## src/rtl/duty_meter_pkg.sv

```systemverilog
// duty_meter_pkg: FSM states and shared constants for duty_cycle_meter.
package duty_meter_pkg;
    typedef enum logic [1:0] {IDLE, ARM, MEAS, DIV} state_t;
    localparam int DIV_STEPS = 7;
    localparam int PCT_W = 7;
    localparam int PCT = 100;
endpackage

```

## src/rtl/seq_divider.sv

```systemverilog
// seq_divider: restoring divider, one quotient bit per cycle, start/busy/done handshake.
// The quotient must fit in QW bits; DW must be at least VW+QW-1.
module seq_divider #(
    parameter int DW = 23,
    parameter int VW = 16,
    parameter int QW = 7
) (
    input  logic          clk,
    input  logic          rst_n,
    input  logic          start,
    input  logic          abort,
    input  logic [DW-1:0] dividend,
    input  logic [VW-1:0] divisor,
    output logic          busy,
    output logic          done,
    output logic [QW-1:0] quotient
);
    localparam int CW = $clog2(QW + 1);

    logic [DW-1:0] rem, dsh;
    logic [CW-1:0] cnt;
    logic          ge;

    assign busy = cnt != '0;
    assign ge   = rem >= dsh;

    always_ff @(posedge clk or negedge rst_n)
        if (!rst_n) begin
            rem      <= '0;
            dsh      <= '0;
            cnt      <= '0;
            quotient <= '0;
            done     <= 1'b0;
        end else begin
            done <= busy && cnt == CW'(1) && !abort && !start;
            if (abort)
                cnt <= '0;
            else if (start) begin
                rem      <= dividend;
                dsh      <= DW'(divisor) << (QW - 1);
                quotient <= '0;
                cnt      <= CW'(QW);
            end else if (busy) begin
                rem      <= ge ? rem - dsh : rem;
                quotient <= {quotient[QW-2:0], ge};
                dsh      <= dsh >> 1;
                cnt      <= cnt - CW'(1);
            end
        end
endmodule

```

## src/rtl/duty_cycle_meter.sv

```systemverilog
// duty_cycle_meter: measures period, high time and duty percent of an async square wave.
// Define DUTY_CHECK_EN to add the duty_ok window comparator against DUTY +/- TOL.
module duty_cycle_meter
    import duty_meter_pkg::*;
#(
    parameter int CNT_W = 16,
    parameter int DUTY  = 50,
    parameter int TOL   = 5
) (
    input  logic             clk,
    input  logic             rst_n,
    input  logic             enable,
    input  logic             sig_in,
    output logic [CNT_W-1:0] period,
    output logic [CNT_W-1:0] high_time,
    output logic [PCT_W-1:0] duty_pct,
    output logic             dc_valid,
    output logic             overrun,
    output logic             stuck,
    output logic             stuck_level
`ifdef DUTY_CHECK_EN
    ,
    output logic             duty_ok
`endif
);
    localparam int DW = CNT_W + PCT_W;
    localparam logic [CNT_W-1:0] SAT_M1 = {{(CNT_W - 1){1'b1}}, 1'b0};

    if (DUTY < 0 || DUTY > PCT || TOL < 0) begin : g_cfg_err
        $error("duty_cycle_meter: DUTY and TOL must be percentages");
    end

    state_t            state, state_d;
    logic [1:0]        rst_sync;
    logic              arst_n;
    logic [2:0]        sh;
    logic              sync, rise, fall;
    logic [CNT_W-1:0]  per_cnt, hi_cnt, cap_per, cap_hi;
    logic [DIV_STEPS-1:0] quo;
    logic              start, restart, clr, load, ovr, sat, abort, div_busy, div_done;

    // Assertion is immediate, release is aligned to clk.
    always_ff @(posedge clk or negedge rst_n)
        if (!rst_n) rst_sync <= '0;
        else rst_sync <= {rst_sync[0], 1'b1};
    assign arst_n = rst_sync[1];

    always_ff @(posedge clk or negedge arst_n)
        if (!arst_n) sh <= '0;
        else sh <= {sh[1:0], sig_in};
    assign sync = sh[1];
    assign rise = sh[1] & ~sh[2];
    assign fall = ~sh[1] & sh[2];

    always_ff @(posedge clk or negedge arst_n)
        if (!arst_n) state <= IDLE;
        else state <= state_d;

    always_comb begin
        state_d = state;
        start   = 1'b0;
        restart = 1'b0;
        clr     = 1'b0;
        load    = 1'b0;
        ovr     = 1'b0;
        sat     = 1'b0;
        abort   = 1'b0;
        if (!enable) begin
            state_d = IDLE;
            clr     = 1'b1;
            abort   = div_busy;
        end else begin
            case (state)
                IDLE: begin
                    clr     = 1'b1;
                    state_d = ARM;
                end
                ARM: if (rise) begin
                    restart = 1'b1;
                    state_d = MEAS;
                end
                MEAS:
                    if (rise) begin
                        start   = 1'b1;
                        restart = 1'b1;
                        state_d = DIV;
                    end else if (per_cnt == SAT_M1) begin
                        sat     = 1'b1;
                        state_d = ARM;
                    end
                DIV: begin
                    // A rise on the completion cycle is a legal minimum-length period.
                    load    = div_done;
                    state_d = div_done ? MEAS : DIV;
                    if (rise) begin
                        restart = 1'b1;
                        start   = div_done;
                        ovr     = !div_done;
                        state_d = div_done ? DIV : state_d;
                    end
                end
                default: state_d = IDLE;
            endcase
        end
    end

    always_ff @(posedge clk or negedge arst_n)
        if (!arst_n) begin
            per_cnt <= '0;
            hi_cnt  <= '0;
        end else if (clr) begin
            per_cnt <= '0;
            hi_cnt  <= '0;
        end else if (restart) begin
            per_cnt <= '0;
            hi_cnt  <= CNT_W'(sync);
        end else if (state == MEAS || state == DIV) begin
            per_cnt <= per_cnt + CNT_W'(per_cnt != '1);
            hi_cnt  <= hi_cnt + CNT_W'(sync && hi_cnt != '1);
        end

    seq_divider #(.DW(DW), .VW(CNT_W), .QW(DIV_STEPS)) u_div (
        .clk      (clk),
        .rst_n    (arst_n),
        .start    (start),
        .abort    (abort),
        .dividend (DW'(hi_cnt) * DW'(PCT)),
        .divisor  (per_cnt + CNT_W'(1)),
        .busy     (div_busy),
        .done     (div_done),
        .quotient (quo)
    );

    always_ff @(posedge clk or negedge arst_n)
        if (!arst_n) begin
            cap_per     <= '0;
            cap_hi      <= '0;
            period      <= '0;
            high_time   <= '0;
            duty_pct    <= '0;
            dc_valid    <= 1'b0;
            overrun     <= 1'b0;
            stuck       <= 1'b0;
            stuck_level <= 1'b0;
        end else begin
            dc_valid <= load;
            overrun  <= ovr;
            if (start) begin
                cap_per <= per_cnt + CNT_W'(1);
                cap_hi  <= hi_cnt;
            end
            if (load) begin
                period    <= cap_per;
                high_time <= cap_hi;
                duty_pct  <= quo;
            end
            if (sat) begin
                stuck       <= 1'b1;
                stuck_level <= sync;
            end else if (!enable || rise || fall)
                stuck <= 1'b0;
        end

`ifdef DUTY_CHECK_EN
    always_ff @(posedge clk or negedge arst_n)
        if (!arst_n) duty_ok <= 1'b0;
        else if (sat) duty_ok <= 1'b0;
        else if (load) duty_ok <= int'(quo) >= DUTY - TOL && int'(quo) <= DUTY + TOL;
`endif
endmodule

```

## config.mk

```make
export PLATFORM = ihp-sg13g2
export DESIGN_NAME = duty_cycle_meter
export DESIGN_NICKNAME = d
export VERILOG_FILES = /design/src/rtl/duty_meter_pkg.sv /design/src/rtl/seq_divider.sv /design/src/rtl/duty_cycle_meter.sv
export SDC_FILE = /design/constraint.sdc
export NUM_CORES = 1
export LEC_CHECK = 0
export ABC_AREA = 1
export BUFFER_PORTS_ARGS = -buffer_cell sg13g2_buf_4
export CORE_ASPECT_RATIO = 1.4
export CORE_MARGIN = 20
export CORE_UTILIZATION = 55
export DETAILED_ROUTE_END_ITERATION = 7
export PLACE_DENSITY = 0.75
export SETUP_SLACK_MARGIN = 0.05
export SYNTH_ARGS = -nofsm -noshare
export SYNTH_HDL_FRONTEND = slang
export SYNTH_SLANG_ARGS = --single-unit
```

## constraint.sdc

```tcl
create_clock -name clk -period 5 [get_ports clk]
set_input_delay 0.75 -clock clk [delete_from_list [all_inputs] [get_ports clk]]
set_output_delay 0.75 -clock clk [all_outputs]
set_load 0.005 [all_outputs]
```

==> flow_results.org, run 1 <==
** Place
- Detail Placement HPWL :: 22,500 um
- Once placement finished, the instance area stood at 17,900 um^2.
- Number of port buffers :: 46
- The congestion estimate from routability-driven global placement came to 0.488.
- Worst setup slack after placement :: 2320 ps

** Clock tree
- Insertion delay to the later sink of the worst-skew pair :: 380 ps
- The number of setup buffers added after CTS is 0.
- After clock tree synthesis, the clock-pin slew on the worst setup and hold paths is 30 ps.
- CTS built an H-tree with a depth of 5.
- TritonCTS built the clock tree.
- In this run, CTS created clock tree buffers numbering 49.
- Buffers from clock root to sink, at most :: 3
- Post-CTS repair changed the size of 0 cells.
- Buffers inserted to repair hold after CTS numbered 0.
- Number of sinks driven by the clock tree :: 170
- Cell chosen for the clock root :: buf_8

** Layout
- The library cell used most frequently in the layout, excluding fill and tap cells, is nand2_1.
- In the final layout, the share of cells above drive strength 1 is 12.9%.
- Most frequent cells in the layout :: 187 x nand2_1, 170 x dfrbpq_1, 146 x inv_1, 126 x o21ai_1, 107 x nor2_1
- For this run, the post-layout net count is 1,299.
- From synthesis to final layout, the design area changed by 12.3%.
- Counting the fill cells in the layout gives 1,539.
- Summing all non-filler instances in the final layout gives an area of 19,500 um^2.
- Cells fill 63.7% of the core in the end.
- The repair_antennas step left the layout with diodes totalling 0.

** Drt
- The first detailed-routing pass took 4 iterations.
- The count of nets left with antenna violations once routing finished came out at 0.
- The first routing iteration left 482 violations.
- Summed over all layers, the routed wires come to 29,300 um.
- In the routed design, unresolved DRC markers number 0.
- After detailed routing, the average wire length per cell comes to 22.5 um.
- After detailed routing, the number of vias per cell comes to 6.11.
- Via count of the routed design :: 7,959

** Synthesis
- Sequential fraction of the synthesis area :: 48.0%
- Seq cells post-synth :: 170
- Cell count after synthesis :: 1,174
- Per-instance average area after synthesis :: 14.8 um^2
- For this run, the number of Yosys warnings is 1.
- Post-synthesis instance area :: 17,300 um^2
- Count of cell types in the netlist :: 35
- Total nets after synthesis :: 1,178

** Timing
- The max-fanout violation count was 1.
- Setup Total Neg Slack :: 0 ps
- Worst setup skew after layout :: 20.4 ps
- Final critical delay including setup and external delays :: 2710 ps
- For the pin with the worst max-slew slack, the measured transition is 333 ps.
- In this run the tightest slew margin relative to its limit is 86.7%.
- Setup repair after global routing left no endpoint under its margin.
- Final hold violation count :: 0
- Of the available clock period, the critical path in the final layout requires 54.2%.
- Smallest setup slack after layout :: 2290 ps
- Final setup violation count :: 0
- Timing would allow up to 369 MHz.
- Fin. max-slew vios :: 0

** GRT
- Entering global routing, the biggest net connects 17 pins.
- The number of global-route vias before repair came to 7,747.
- Global routing finished with a remaining overflow of 0.
- The first global-routing pass estimated 47,600 um of wire.
- The initial antenna violation count came to 0.
- Global routing consumed, over all layers together, 8.46% of the routing resources.

** Power
- IR analysis of the VDD net gives a maximum drop of 7.04 mV.
- In this run the power density over the cells is 268 nW/um^2.
- Standby leakage power :: 0.819 uW

** Worst hold path
- Path class of the lowest-slack min-delay path :: flop to flop
- The worst hold path passes through 0 cells.
- The startpoint identified for the worst hold timing path is sh[0]$_DFF_PN0_.

** Floorplanning
- Die width :: 190 um
- The die is 250 um tall.
- In this run the standard cell core region covers 30,600 um^2.
- Cell row count :: 54
- Num tapcells :: 0
- Number of top-level pins :: 47
- Starting density of the core :: 56.7%
- Full die area :: 47,500 um^2

** Critical path
- The critical path starts at u_div.rem[1]$_DFFE_PN0P_.
- Measured in cells, the most critical reg-to-reg path has a length of 27.
- Flop2flop setup slack :: 2290 ps
- The setup path with the least slack is of type flop to flop.
- The worst setup path is captured at a flop.
- WP data arrival :: 2970 ps
- Maximum fanout along the worst path :: 8
- Crit Reg-Reg Startpoint :: u_div.rem[1]$_DFFE_PN0P_
- The worst setup path is launched from a flop.
- Data on the critical path is required at its endpoint by 5260 ps.

** Job
- The tool flagged a number of max-cap violations equal to 0.

** Outcome
- Violated checks :: max-fanout violations
- The flow ran to the end, but the final reports show violations.
==> registers in the layout, indices dropped and copies added (netlist names), 7 cells and up <==
name / flops
cap_hi: 16
cap_per: 16
duty_pct: 7
hi_cnt: 16
high_time: 16
per_cnt: 16
period: 16
u_div.dsh: 22
u_div.quotient: 7
u_div.rem: 23
==> Yosys cell counts <==
cell type | instances | share of area [%]
nand2_1 | 187 | 7.8
dfrbpq_1 | 170 | 48
inv_1 | 136 | 4.3
o21ai_1 | 126 | 6.6
nor2_1 | 107 | 4.5
a21oi_1 | 85 | 4.4
nand3_1 | 64 | 3.3
xnor2_1 | 49 | 4.1
buf_1 | 37 | 1.5
nand2_2 | 32 | 2.0
a22oi_1 | 23 | 1.4
nor2b_1 | 23 | 1.2
a21oi_2 | 18 | 1.5
mux2_1 | 13 | 1.4
nand3b_1 | 13 | 0.95
nor3_1 | 13 | 0.68
nand2b_1 | 11 | 0.58
inv_4 | 9 | 0.56
xor2_1 | 8 | 0.67
a21o_1 | 6 | 0.44
buf_8 | 5 | 0.68
nor2_2 | 5 | 0.31
nor2b_2 | 5 | 0.37
and2_1 | 4 | 0.21
buf_16 | 4 | 1.0
buf_4 | 4 | 0.33
nor4_1 | 4 | 0.25
inv_2 | 3 | 0.13
nand4_1 | 3 | 0.19
a221oi_1 | 2 | 0.17
and4_1 | 1 | 0.084
buf_2 | 1 | 0.052
or2_1 | 1 | 0.052
or2_2 | 1 | 0.063
tiehi | 1 | 0.042
==> routing by layer <==
layer / track usage [%] / routed length [um] / part of all wire, % / vias to the layer above
Metal1: - / - / - / 4191
Metal2: 22.5 / 15900 / 54 / 3539
Metal3: 12.5 / 12100 / 41 / 229
Metal4: 0 / 1320 / 4.5 / 0
Metal5: 0 / 0 / 0 / -
==> worst max-delay path, cell delays in order, from the launching register on <==
cell	delay, ps
dfrbpq_1	210
inv_4	40
nor2_2	70
a21oi_2	50
nand2_2	40
nand3_1	70
nand2_1	60
nand3_1	90
nand2_1	70
nand3_1	120
nand2_2	50
nand3_1	120
nand2_2	60
nand3_1	130
nand2_2	60
nand3_1	100
nand2_1	70
nand3_1	110
nand2_2	50
nand3_1	90
nand2_2	70
nand4_1	150
nand3_1	80
nand2_2	120
buf_1	170
buf_1	190
nor2_1	120
a21oi_2	40
==> cell families (layout without fill, tap and decap cells) <==
| kind of cell | Yosys count | count (layout) | share of synthesized area (%) |
|---|---|---|---|
| xor+xnor | 57 | 57 | 4.77 |
| other cells | 1 | 1 | 0.0418 |
| mux | 13 | 13 | 1.36 |
| buf+inv | 199 | 328 | 8.62 |
| compound gates | 260 | 260 | 14.6 |
| simple gates | 474 | 474 | 22.6 |
| flops | 170 | 170 | 48.0 |
==> per-stage QoR <==
stage	cells	power (uW)	hold slack, ps
after floorplan	1174	3530	184
after global routing	1303	5510	195
after global placement	1244	3800	184
after CTS	1303	5240	192
final	1303	5220	191
after detailed placement	1244	3830	184
==> power by group <==
part / internal (uW) / total, uW / switching (uW)
logic: 549 / 1310 / 760
clock network: 955 / 1390 / 434
registers: 2370 / 2530 / 153
==> layout make-up <==
cell class	instances	area (um^2)	share of cell area, %
sequential	170	8330	42.8
multi-input combinational	804	7510	38.6
clock buffer	49	1500	7.72
timing repair buffer	121	1210	6.22
inverter	148	860	4.42
clock inverter	10	54.4	0.279
tie	1	7.26	0.0373
==> final timing paths <==
kind,to
setup / recovery,u_div.rem[19]$_DFFE_PN0P_
hold / removal,sh[1]$_DFF_PN0_
setup reg to reg,u_div.rem[19]$_DFFE_PN0P_
hold reg to reg,sh[1]$_DFF_PN0_
max in group asynchronous,duty_pct[2]$_DFFE_PN0P_
min in group asynchronous,sh[2]$_DFF_PN0_
No activity file was read; power rests on OpenSTA's default activity.
==> run 2: changes to the inputs <==
PLACE_DENSITY = 0.78   (was 0.75)
clock period = 2.3 ns   (was 5 ns; I/O delays follow)
==> flow_results.org, run 2 (synthesis results as in run 1) <==
** Outcome
- Run status :: finished, violations left (unchanged)
- Violated checks :: max-fanout violations, negative setup slack (was max-fanout violations)

** GRT
- The global-route track usage on Metal3 came to 13.3% (was 12.5%).
- The combined global-route utilization of all metal layers came to 9.64% (was 8.46%).
- The overflow left after global routing was 0 (unchanged).
- The initial antenna violation count was 0 (unchanged).
- Global routing usage on Metal4 :: 0.946% (was 0%)
- Pin count of the biggest net entering global routing :: 17 (unchanged)
- The wire length of the first global-routing pass was 53,800 um (was 47,600 um).
- The most heavily used metal layer in global routing was Metal2 (unchanged).
- Via count of the first global-routing pass :: 8,574 (was 7,747)
- The Metal2 usage in global routing came to 26.0% (was 22.5%).

** Timing
- Worst setup skew after layout :: 9.98 ps (was 20.4 ps)
- Hold slack :: 58.8 ps (was 191 ps)
- Max-fanout violation count :: 1 (unchanged)
- Max_slew headroom :: 81.5% (was 86.7%)
- Fin. max-slew vios :: 0 (unchanged)
- The setup total negative slack is -8520 ps (was 0 ps).
- Actual slew at the worst max-slew pin :: 465 ps (was 333 ps)
- The count of endpoints failing setup in the final report came to 24 (was 0).
- Top achievable clock speed :: 367 MHz (was 369 MHz)
- Smallest setup slack after layout :: -429 ps (was 2290 ps)
- Final critical delay including setup and external delays :: 2730 ps (was 2710 ps)
- Fraction of the cycle the final worst path needs :: 119% (was 54.2%)
- Setup repair after global routing missed its margin: true (was false).
- The final count of hold timing violations was 0 (unchanged).

** Power
- The worst supply voltage drop on vdd is 14.0 mV (was 7.04 mV).
- Power consumption :: 12,900 uW (was 5220 uW)
- The leakage dissipation was 0.768 uW (was 0.819 uW).
- Power density over cell area :: 616 nW/um^2 (was 268 nW/um^2)

** Critical path
- Crit path kind :: flop to flop (unchanged)
- The required arrival time at the worst endpoint was 2560 ps (was 5260 ps).
- The start of the worst register-to-register path is u_div.rem[0]$_DFFE_PN0P_ (was u_div.rem[1]$_DFFE_PN0P_).
- The slowest library cell on the worst path is dfrbpq_2 (was dfrbpq_1).
- The type of element capturing the critical path is a flop (unchanged).
- The capture instance of the worst register-to-register path was u_div.rem[18]$_DFFE_PN0P_ (was u_div.rem[19]$_DFFE_PN0P_).
- The most frequent cell on the critical path is nand2_2 (was nand3_1).
- Cell depth of the worst flop-to-flop path :: 28 (was 27)
- The peak fanout along the critical path came to 6 (was 8).
- The startpoint kind of the worst setup timing path was a flop (unchanged).
- The slack of the worst reg-to-reg path was -430 ps (was 2290 ps).
- WP data arrival :: 2980 ps (was 2970 ps)
- Delay contributed by the slowest stage of the critical path :: 190 ps (was 210 ps)

** Clock tree
- The clock input transition at the sequential cells of the worst setup and hold paths is 30 ps (about the same).
- The number of buffers inserted by hold repair at cts came to 0 (unchanged).
- Number of CTS-inserted buffers :: 49 (unchanged)
- Insertion delay to the later sink of the worst-skew pair :: 380 ps (about the same)
- The H-tree level count was 5 (unchanged).
- The clock tree buffer depth is 3 (unchanged).
- The clock tree from TritonCTS was built (unchanged).
- The number of sinks driven by the clock tree is 170 (unchanged).
- Cell chosen for the clock root :: buf_8 (unchanged)

** Place
- Routability-driven placement congestion ratio :: 0.478 (was 0.488)
- The port buffer count was 46 (unchanged).
- Detail Placement HPWL :: 23,300 um (was 22,500 um)
- The number of placed instances with taps included was 1,270 (was 1,244).

** Layout
- Ratio of cells with drive above 1 in the final layout :: 15.7% (was 12.9%)
- Top reg by flops :: u_div.rem (unchanged)
- Post-layout utilization of the core :: 68.5% (was 63.7%)
- Non-filler cells in the finished layout :: 1,448 (was 1,303)
- The area growth from synthesis to final layout came to 20.7% (was 12.3%).
- Number of nets in the final layout :: 1,444 (was 1,299)
- The filler cell count was 1,384 (was 1,539).
- Biggest regs :: u_div.rem x23, u_div.dsh x22 (unchanged)
- Number of flip-flops under the largest register name :: 23 (unchanged)
- Most frequent cells in the layout :: 197 x buf_1, 181 x nand2_1, 161 x dfrbpq_1, 146 x inv_1, 126 x o21ai_1 (was 187 x nand2_1, 170 x dfrbpq_1, 146 x inv_1, 126 x o21ai_1, 107 x nor2_1)
- Most common cell after layout, fill and taps aside :: buf_1 (was nand2_1)
- The number of diodes came to 0 (unchanged).

** Floorplanning
- Die width :: 190 um (unchanged)
- The total I/O pin count is 47 (unchanged).
- The number of core rows came to 54 (unchanged).
- Starting density of the core :: 56.7% (unchanged)
- Num tapcells :: 0 (unchanged)
- Full die area :: 47,500 um^2 (unchanged)
- The placeable core region came to 30,600 um^2 (unchanged).
- The floorplan die height came to 250 um (unchanged).

** Drt
- The number of detailed-routing iterations run before antenna repair is 5 (was 4).
- The initial detailed-routing violation count came to 565 (was 482).
- Detail Route Antenna Nets :: 0 (unchanged)
- The average vias per placed instance came to 6.17 (was 6.11).
- Via count of the routed design :: 8,939 (was 7,959)
- The total length of routed wires is 34,900 um (was 29,300 um).
- The routed length on Metal2 was 18,400 um (was 15,900 um).
- The detailed-route DRC error count came to 0 (unchanged).
- DR WL Metal4 :: 2780 um (was 1320 um)
- The routed length per placed instance was 24.1 um (was 22.5 um).
- The Metal3 wirelength from detailed routing was 13,600 um (was 12,100 um).

** Worst hold path
- Destination of the worst hold path :: sh[0]$_DFF_PN0_ (was sh[1]$_DFF_PN0_)
- The type of the most critical hold path was primary input to flop (was flop to flop).
- Start point of the worst hold path :: sig_in (was sh[0]$_DFF_PN0_)
- The worst hold path stage count is 1 (was 0).

** Job
- Total of max-cap violations :: 0 (unchanged)
run 2: cell count changes in the layout (fill, tap and decap cells not counted), sizes merged:
cell	change
buf	+145
run 2: repair_timing:
item                       CTS  global route
pin swaps                   10            11
setup endpoints to repair   24            26
setup buffers              116            16
gates resized for setup     22            36
cloned                       0             0
run 2: worst max-delay path, delay by kind of cell (launching register included):
family / cells / cell delay [ps]
flops: 1 / 190
simple gates: 22 / 1930
buf+inv: 4 / 320
compound gates: 2 / 140
run 2: final cells by class:
class,instances,area [um^2],area share [%]
clock buffers,49,1500,7.18
clock inverters,10,54.4,0.260
repair buffers,266,2550,12.2
tie cells,1,7.26,0.0347
flip-flops and latches,170,8340,39.9
multi-input cells,804,7620,36.4
inverters,148,860,4.11
run 2: worst max path at each step:
stage	endpoint	depth (start not counted)	slack, ps	startpoint
after floorplan	u_div.rem[22]$_DFFE_PN0P_	28	180	hi_cnt[1]$_DFFE_PN0P_
after global placement	u_div.rem[5]$_DFFE_PN0P_	26	-20	u_div.rem[1]$_DFFE_PN0P_
after detailed placement	u_div.rem[6]$_DFFE_PN0P_	26	-110	u_div.rem[1]$_DFFE_PN0P_
after CTS	u_div.rem[22]$_DFFE_PN0P_	28	3	u_div.rem[1]$_DFFE_PN0P_
after global routing	u_div.rem[20]$_DFFE_PN0P_	29	-590	u_div.rem[1]$_DFFE_PN0P_
final	u_div.rem[18]$_DFFE_PN0P_	28	-430	u_div.rem[0]$_DFFE_PN0P_
run 2: metal layers:
layer	vias to the layer above	share of wire, %
Metal5	-	0.14
Metal4	9	8.0
Metal1	4476	-
Metal2	4040	53
Metal3	414	39
run 2: report_power, final:
group	internal (uW)	switching, uW
clock	2080	985
combinational	2000	2320
sequential	5170	341
run 2: stage by stage:
| step | setup slack [ps] | instance area, um^2 |
|---|---|---|
| finish | -429 | 20900 |
| global route | -589 | 20900 |
| CTS | 2.72 | 20700 |
| detailed placement | -114 | 18200 |
| global placement | -16.1 | 18200 |
| floorplan | 180 | 17300 |
==> run 3: changes to the inputs <==
CTS_BUF_LIST = sg13g2_buf_8   (was unset)
==> flow_results.org, run 3 (synthesis results as in run 1) <==
** Outcome
- Run status :: finished, violations left (unchanged)
- Violated checks :: max-fanout violations, negative setup slack (unchanged)

** GRT
- GR Util All Layers :: 9.48% (was 9.64%)
- GRT Residual Overflow :: 0 (unchanged)
- The initial antenna violation count was 0 (unchanged).
- The number of global-route vias before repair came to 8,475 (was 8,574).
- The pin count of the biggest net entering global routing is 17 (unchanged).
- The wire length of the first global-routing pass was 52,900 um (was 53,800 um).

** Timing
- Final hold violation count :: 0 (unchanged)
- The clock tree skew after final layout was 9.35 ps (was 9.98 ps).
- Top achievable clock speed :: 373 MHz (was 367 MHz)
- Final setup violation count :: 24 (unchanged)
- Fin. max-slew vios :: 0 (unchanged)
- Max-fanout violation count :: 1 (unchanged)
- The normalized max-slew margin is 81.2% (was 81.5%).
- The ratio of final minimum period to clock period is 116% (was 119%).
- The worst slack on hold paths is 126 ps (was 58.8 ps).
- Final critical delay including setup and external delays :: 2680 ps (was 2730 ps)
- Smallest setup slack after layout :: -379 ps (was -429 ps)
- The actual transition at the worst max-transition pin came to 472 ps (was 465 ps).
- Setup repair after global routing missed its margin: true (unchanged).
- The setup total negative slack came to -8130 ps (was -8520 ps).

** Drt
- The detailed-routed wire length on Metal4 came to 2800 um (was 2780 um).
- The detailed-route DRC error count came to 0 (unchanged).
- The post-detailed-route count of antenna-violating nets came to 0 (unchanged).
- Routed vias/inst :: 6.14 (was 6.17)
- Average routed wire per standard cell :: 23.7 um (was 24.1 um)
- The number of vias in the routed layout came to 8,786 (was 8,939).
- Routed Metal3 length :: 13,400 um (was 13,600 um)
- Number of violations reported at the end of detailed-routing iteration 0 :: 583 (was 565)
- The routed length on Metal2 is 17,700 um (was 18,400 um).
- The total length of routed wires is 33,900 um (was 34,900 um).
- Initial DRT Pass Iterations :: 5 (unchanged)

** Worst hold path
- The type of the most critical hold path was primary input to flop (unchanged).

** Layout
- The number of diodes was 0 (unchanged).
- The area growth from synthesis to final layout was 18.3% (was 20.7%).
- Top reg by flops :: u_div.rem (unchanged)
- The fraction of final layout cells sized beyond drive strength 1 was 15.8% (was 15.7%).
- Number of nets in the final layout :: 1,427 (was 1,444)
- Number of flip-flops under the largest register name :: 23 (unchanged)
- Area taken by multi-input logic gates :: 7610 um^2 (was 7620 um^2)
- The final standard cell count with taps included and fillers excluded came to 1,431 (was 1,448).
- Fillcell total :: 1,424 (was 1,384)
- Biggest regs: u_div.rem x23, u_div.dsh x22 (unchanged).
- Storage cell area :: 8340 um^2 (about the same)
- Most frequent cells in the layout :: 180 x buf_1, 179 x nand2_1, 162 x dfrbpq_1, 146 x inv_1, 126 x o21ai_1 (was 197 x buf_1, 181 x nand2_1, 161 x dfrbpq_1, 146 x inv_1, 126 x o21ai_1)
- The most frequent standard cell in the layout excluding fill and tap cells is buf_1 (unchanged).
- The cell area after layout was 20,500 um^2 (was 20,900 um^2).

** Critical path
- The slowest library cell on the worst path is dfrbpq_2 (unchanged).
- The required arrival time at the worst endpoint came to 2490 ps (was 2560 ps).
- Maximum fanout along the worst path :: 2 (was 6)
- The data arrival time of the critical path came to 2870 ps (was 2980 ps).
- Type of element capturing the critical path :: flop (unchanged)
- Crit path kind :: flop to flop (unchanged)
- Worst Setup Start Kind :: flop (unchanged)
- The stage delay of the slowest cell on the critical path was 200 ps (was 190 ps).
- The most frequent cell on the critical path is nand2_2 (unchanged).
- Combined buffer and inverter count along the critical path :: 4 (unchanged)
- The top cell family by delay on the critical path is simple AND/OR/NAND/NOR gates (unchanged).

** Clock tree
- The total clock buffers created by CTS is 49 (unchanged).
- Buffers from clock root to sink, at most :: 3 (unchanged)
- The number of sinks driven by the clock tree is 170 (unchanged).
- The worst-skew pair later-pin latency was 310 ps (was 380 ps).
- The clock input transition at the sequential cells of the worst setup and hold paths came to 30 ps (about the same).
- Depth of the CTS H-tree :: 5 (unchanged)
- TritonCTS clock tree :: built (unchanged)
- Cts-stage hold buffer count :: 0 (unchanged)
- The CTS root buffer is buf_8 (unchanged).

** Floorplanning
- The starting utilization of the core area is 56.7% (unchanged).
- The number of core rows is 54 (unchanged).
- Num tapcells :: 0 (unchanged)
- Number of top-level pins :: 47 (unchanged)
- Full die area :: 47,500 um^2 (unchanged)
- The width of the chip came to 190 um (unchanged).
- Die extent in y :: 250 um (unchanged)
- The placeable core region was 30,600 um^2 (unchanged).

** Place
- Routability-driven placement congestion ratio :: 0.478 (unchanged)
- Instance count after placement with tap cells included :: 1,270 (unchanged)
- The post-place instance area was 18,200 um^2 (unchanged).
- Worst setup slack after placement :: -114 ps (unchanged)
- The port buffer count came to 46 (unchanged).
- The half-perimeter wire length after placement was 23,300 um (unchanged).

** Power
- Power density over cell area :: 597 nW/um^2 (was 616 nW/um^2)
- The worst supply voltage drop on vdd is 13.6 mV (was 14.0 mV).
- The leakage dissipation came to 0.780 uW (was 0.768 uW).

** Job
- The number of max-cap violations came to 0 (unchanged).
run 3: metal layers:
| layer | global-route usage [%] | share of wire (%) | up-vias |
|---|---|---|---|
| Metal1 | - | - | 4443 |
| Metal2 | 25.8 | 52 | 3917 |
| Metal3 | 13.0 | 39 | 417 |
| Metal4 | 0.766 | 8.3 | 9 |
| Metal5 | 0 | 0.056 | - |
run 3: repair_timing:
| item | 4_1_cts | 5_1_grt |
|---|---|---|
| hold endpoints to repair | 0 | 0 |
| pin swaps | 7 | 11 |
| setup buffers | 97 | 16 |
| endpoints found under the setup margin | 22 | 26 |
| gates resized for setup | 24 | 34 |
run 3: power by group:
part / internal (uW) / switching (uW) / total, uW
Sequential: 5170 / 340 / 5510
Clock: 1570 / 896 / 2470
Combinational: 2030 / 2240 / 4270
Total: 8760 / 3480 / 12200
run 3: final timing paths:
| check | startpoint | endpoint | slack (ps) | cells past startpoint |
|---|---|---|---|---|
| worst min register to register | rst_sync[0]$_DFF_PN0_ | rst_sync[1]$_DFF_PN0_ | 190 | 0 |
| min in group asynchronous | rst_n | rst_sync[1]$_DFF_PN0_ | 210 | 1 |
| worst min-delay path | sig_in | sh[0]$_DFF_PN0_ | 130 | 1 |
| worst max register to register | u_div.rem[1]$_DFFE_PN0P_ | u_div.rem[22]$_DFFE_PN0P_ | -380 | 28 |
| max in group asynchronous | rst_sync[1]$_DFF_PN0_ | cap_per[11]$_DFFE_PN0P_ | 1110 | 3 |
| worst max-delay path | u_div.rem[1]$_DFFE_PN0P_ | u_div.rem[22]$_DFFE_PN0P_ | -380 | 28 |
run 3: final cells by class:
| type | instances | share of cell area, % |
|---|---|---|
| sequential | 170 | 40.7 |
| multi-input combinational | 804 | 37.1 |
| timing repair buffer | 249 | 12.1 |
| clock buffer | 49 | 5.63 |
| inverter | 148 | 4.19 |
| clock inverter | 10 | 0.265 |
| tie | 1 | 0.0354 |
run 3: metrics by stage:
step / utilization (%) / total power [uW]
floorplan: - / 7660
global placement: 59.5 / 8350
detailed placement: 59.5 / 8440
CTS: 66.2 / 11600
global route: 67.1 / 12900
finish: 67.1 / 12200
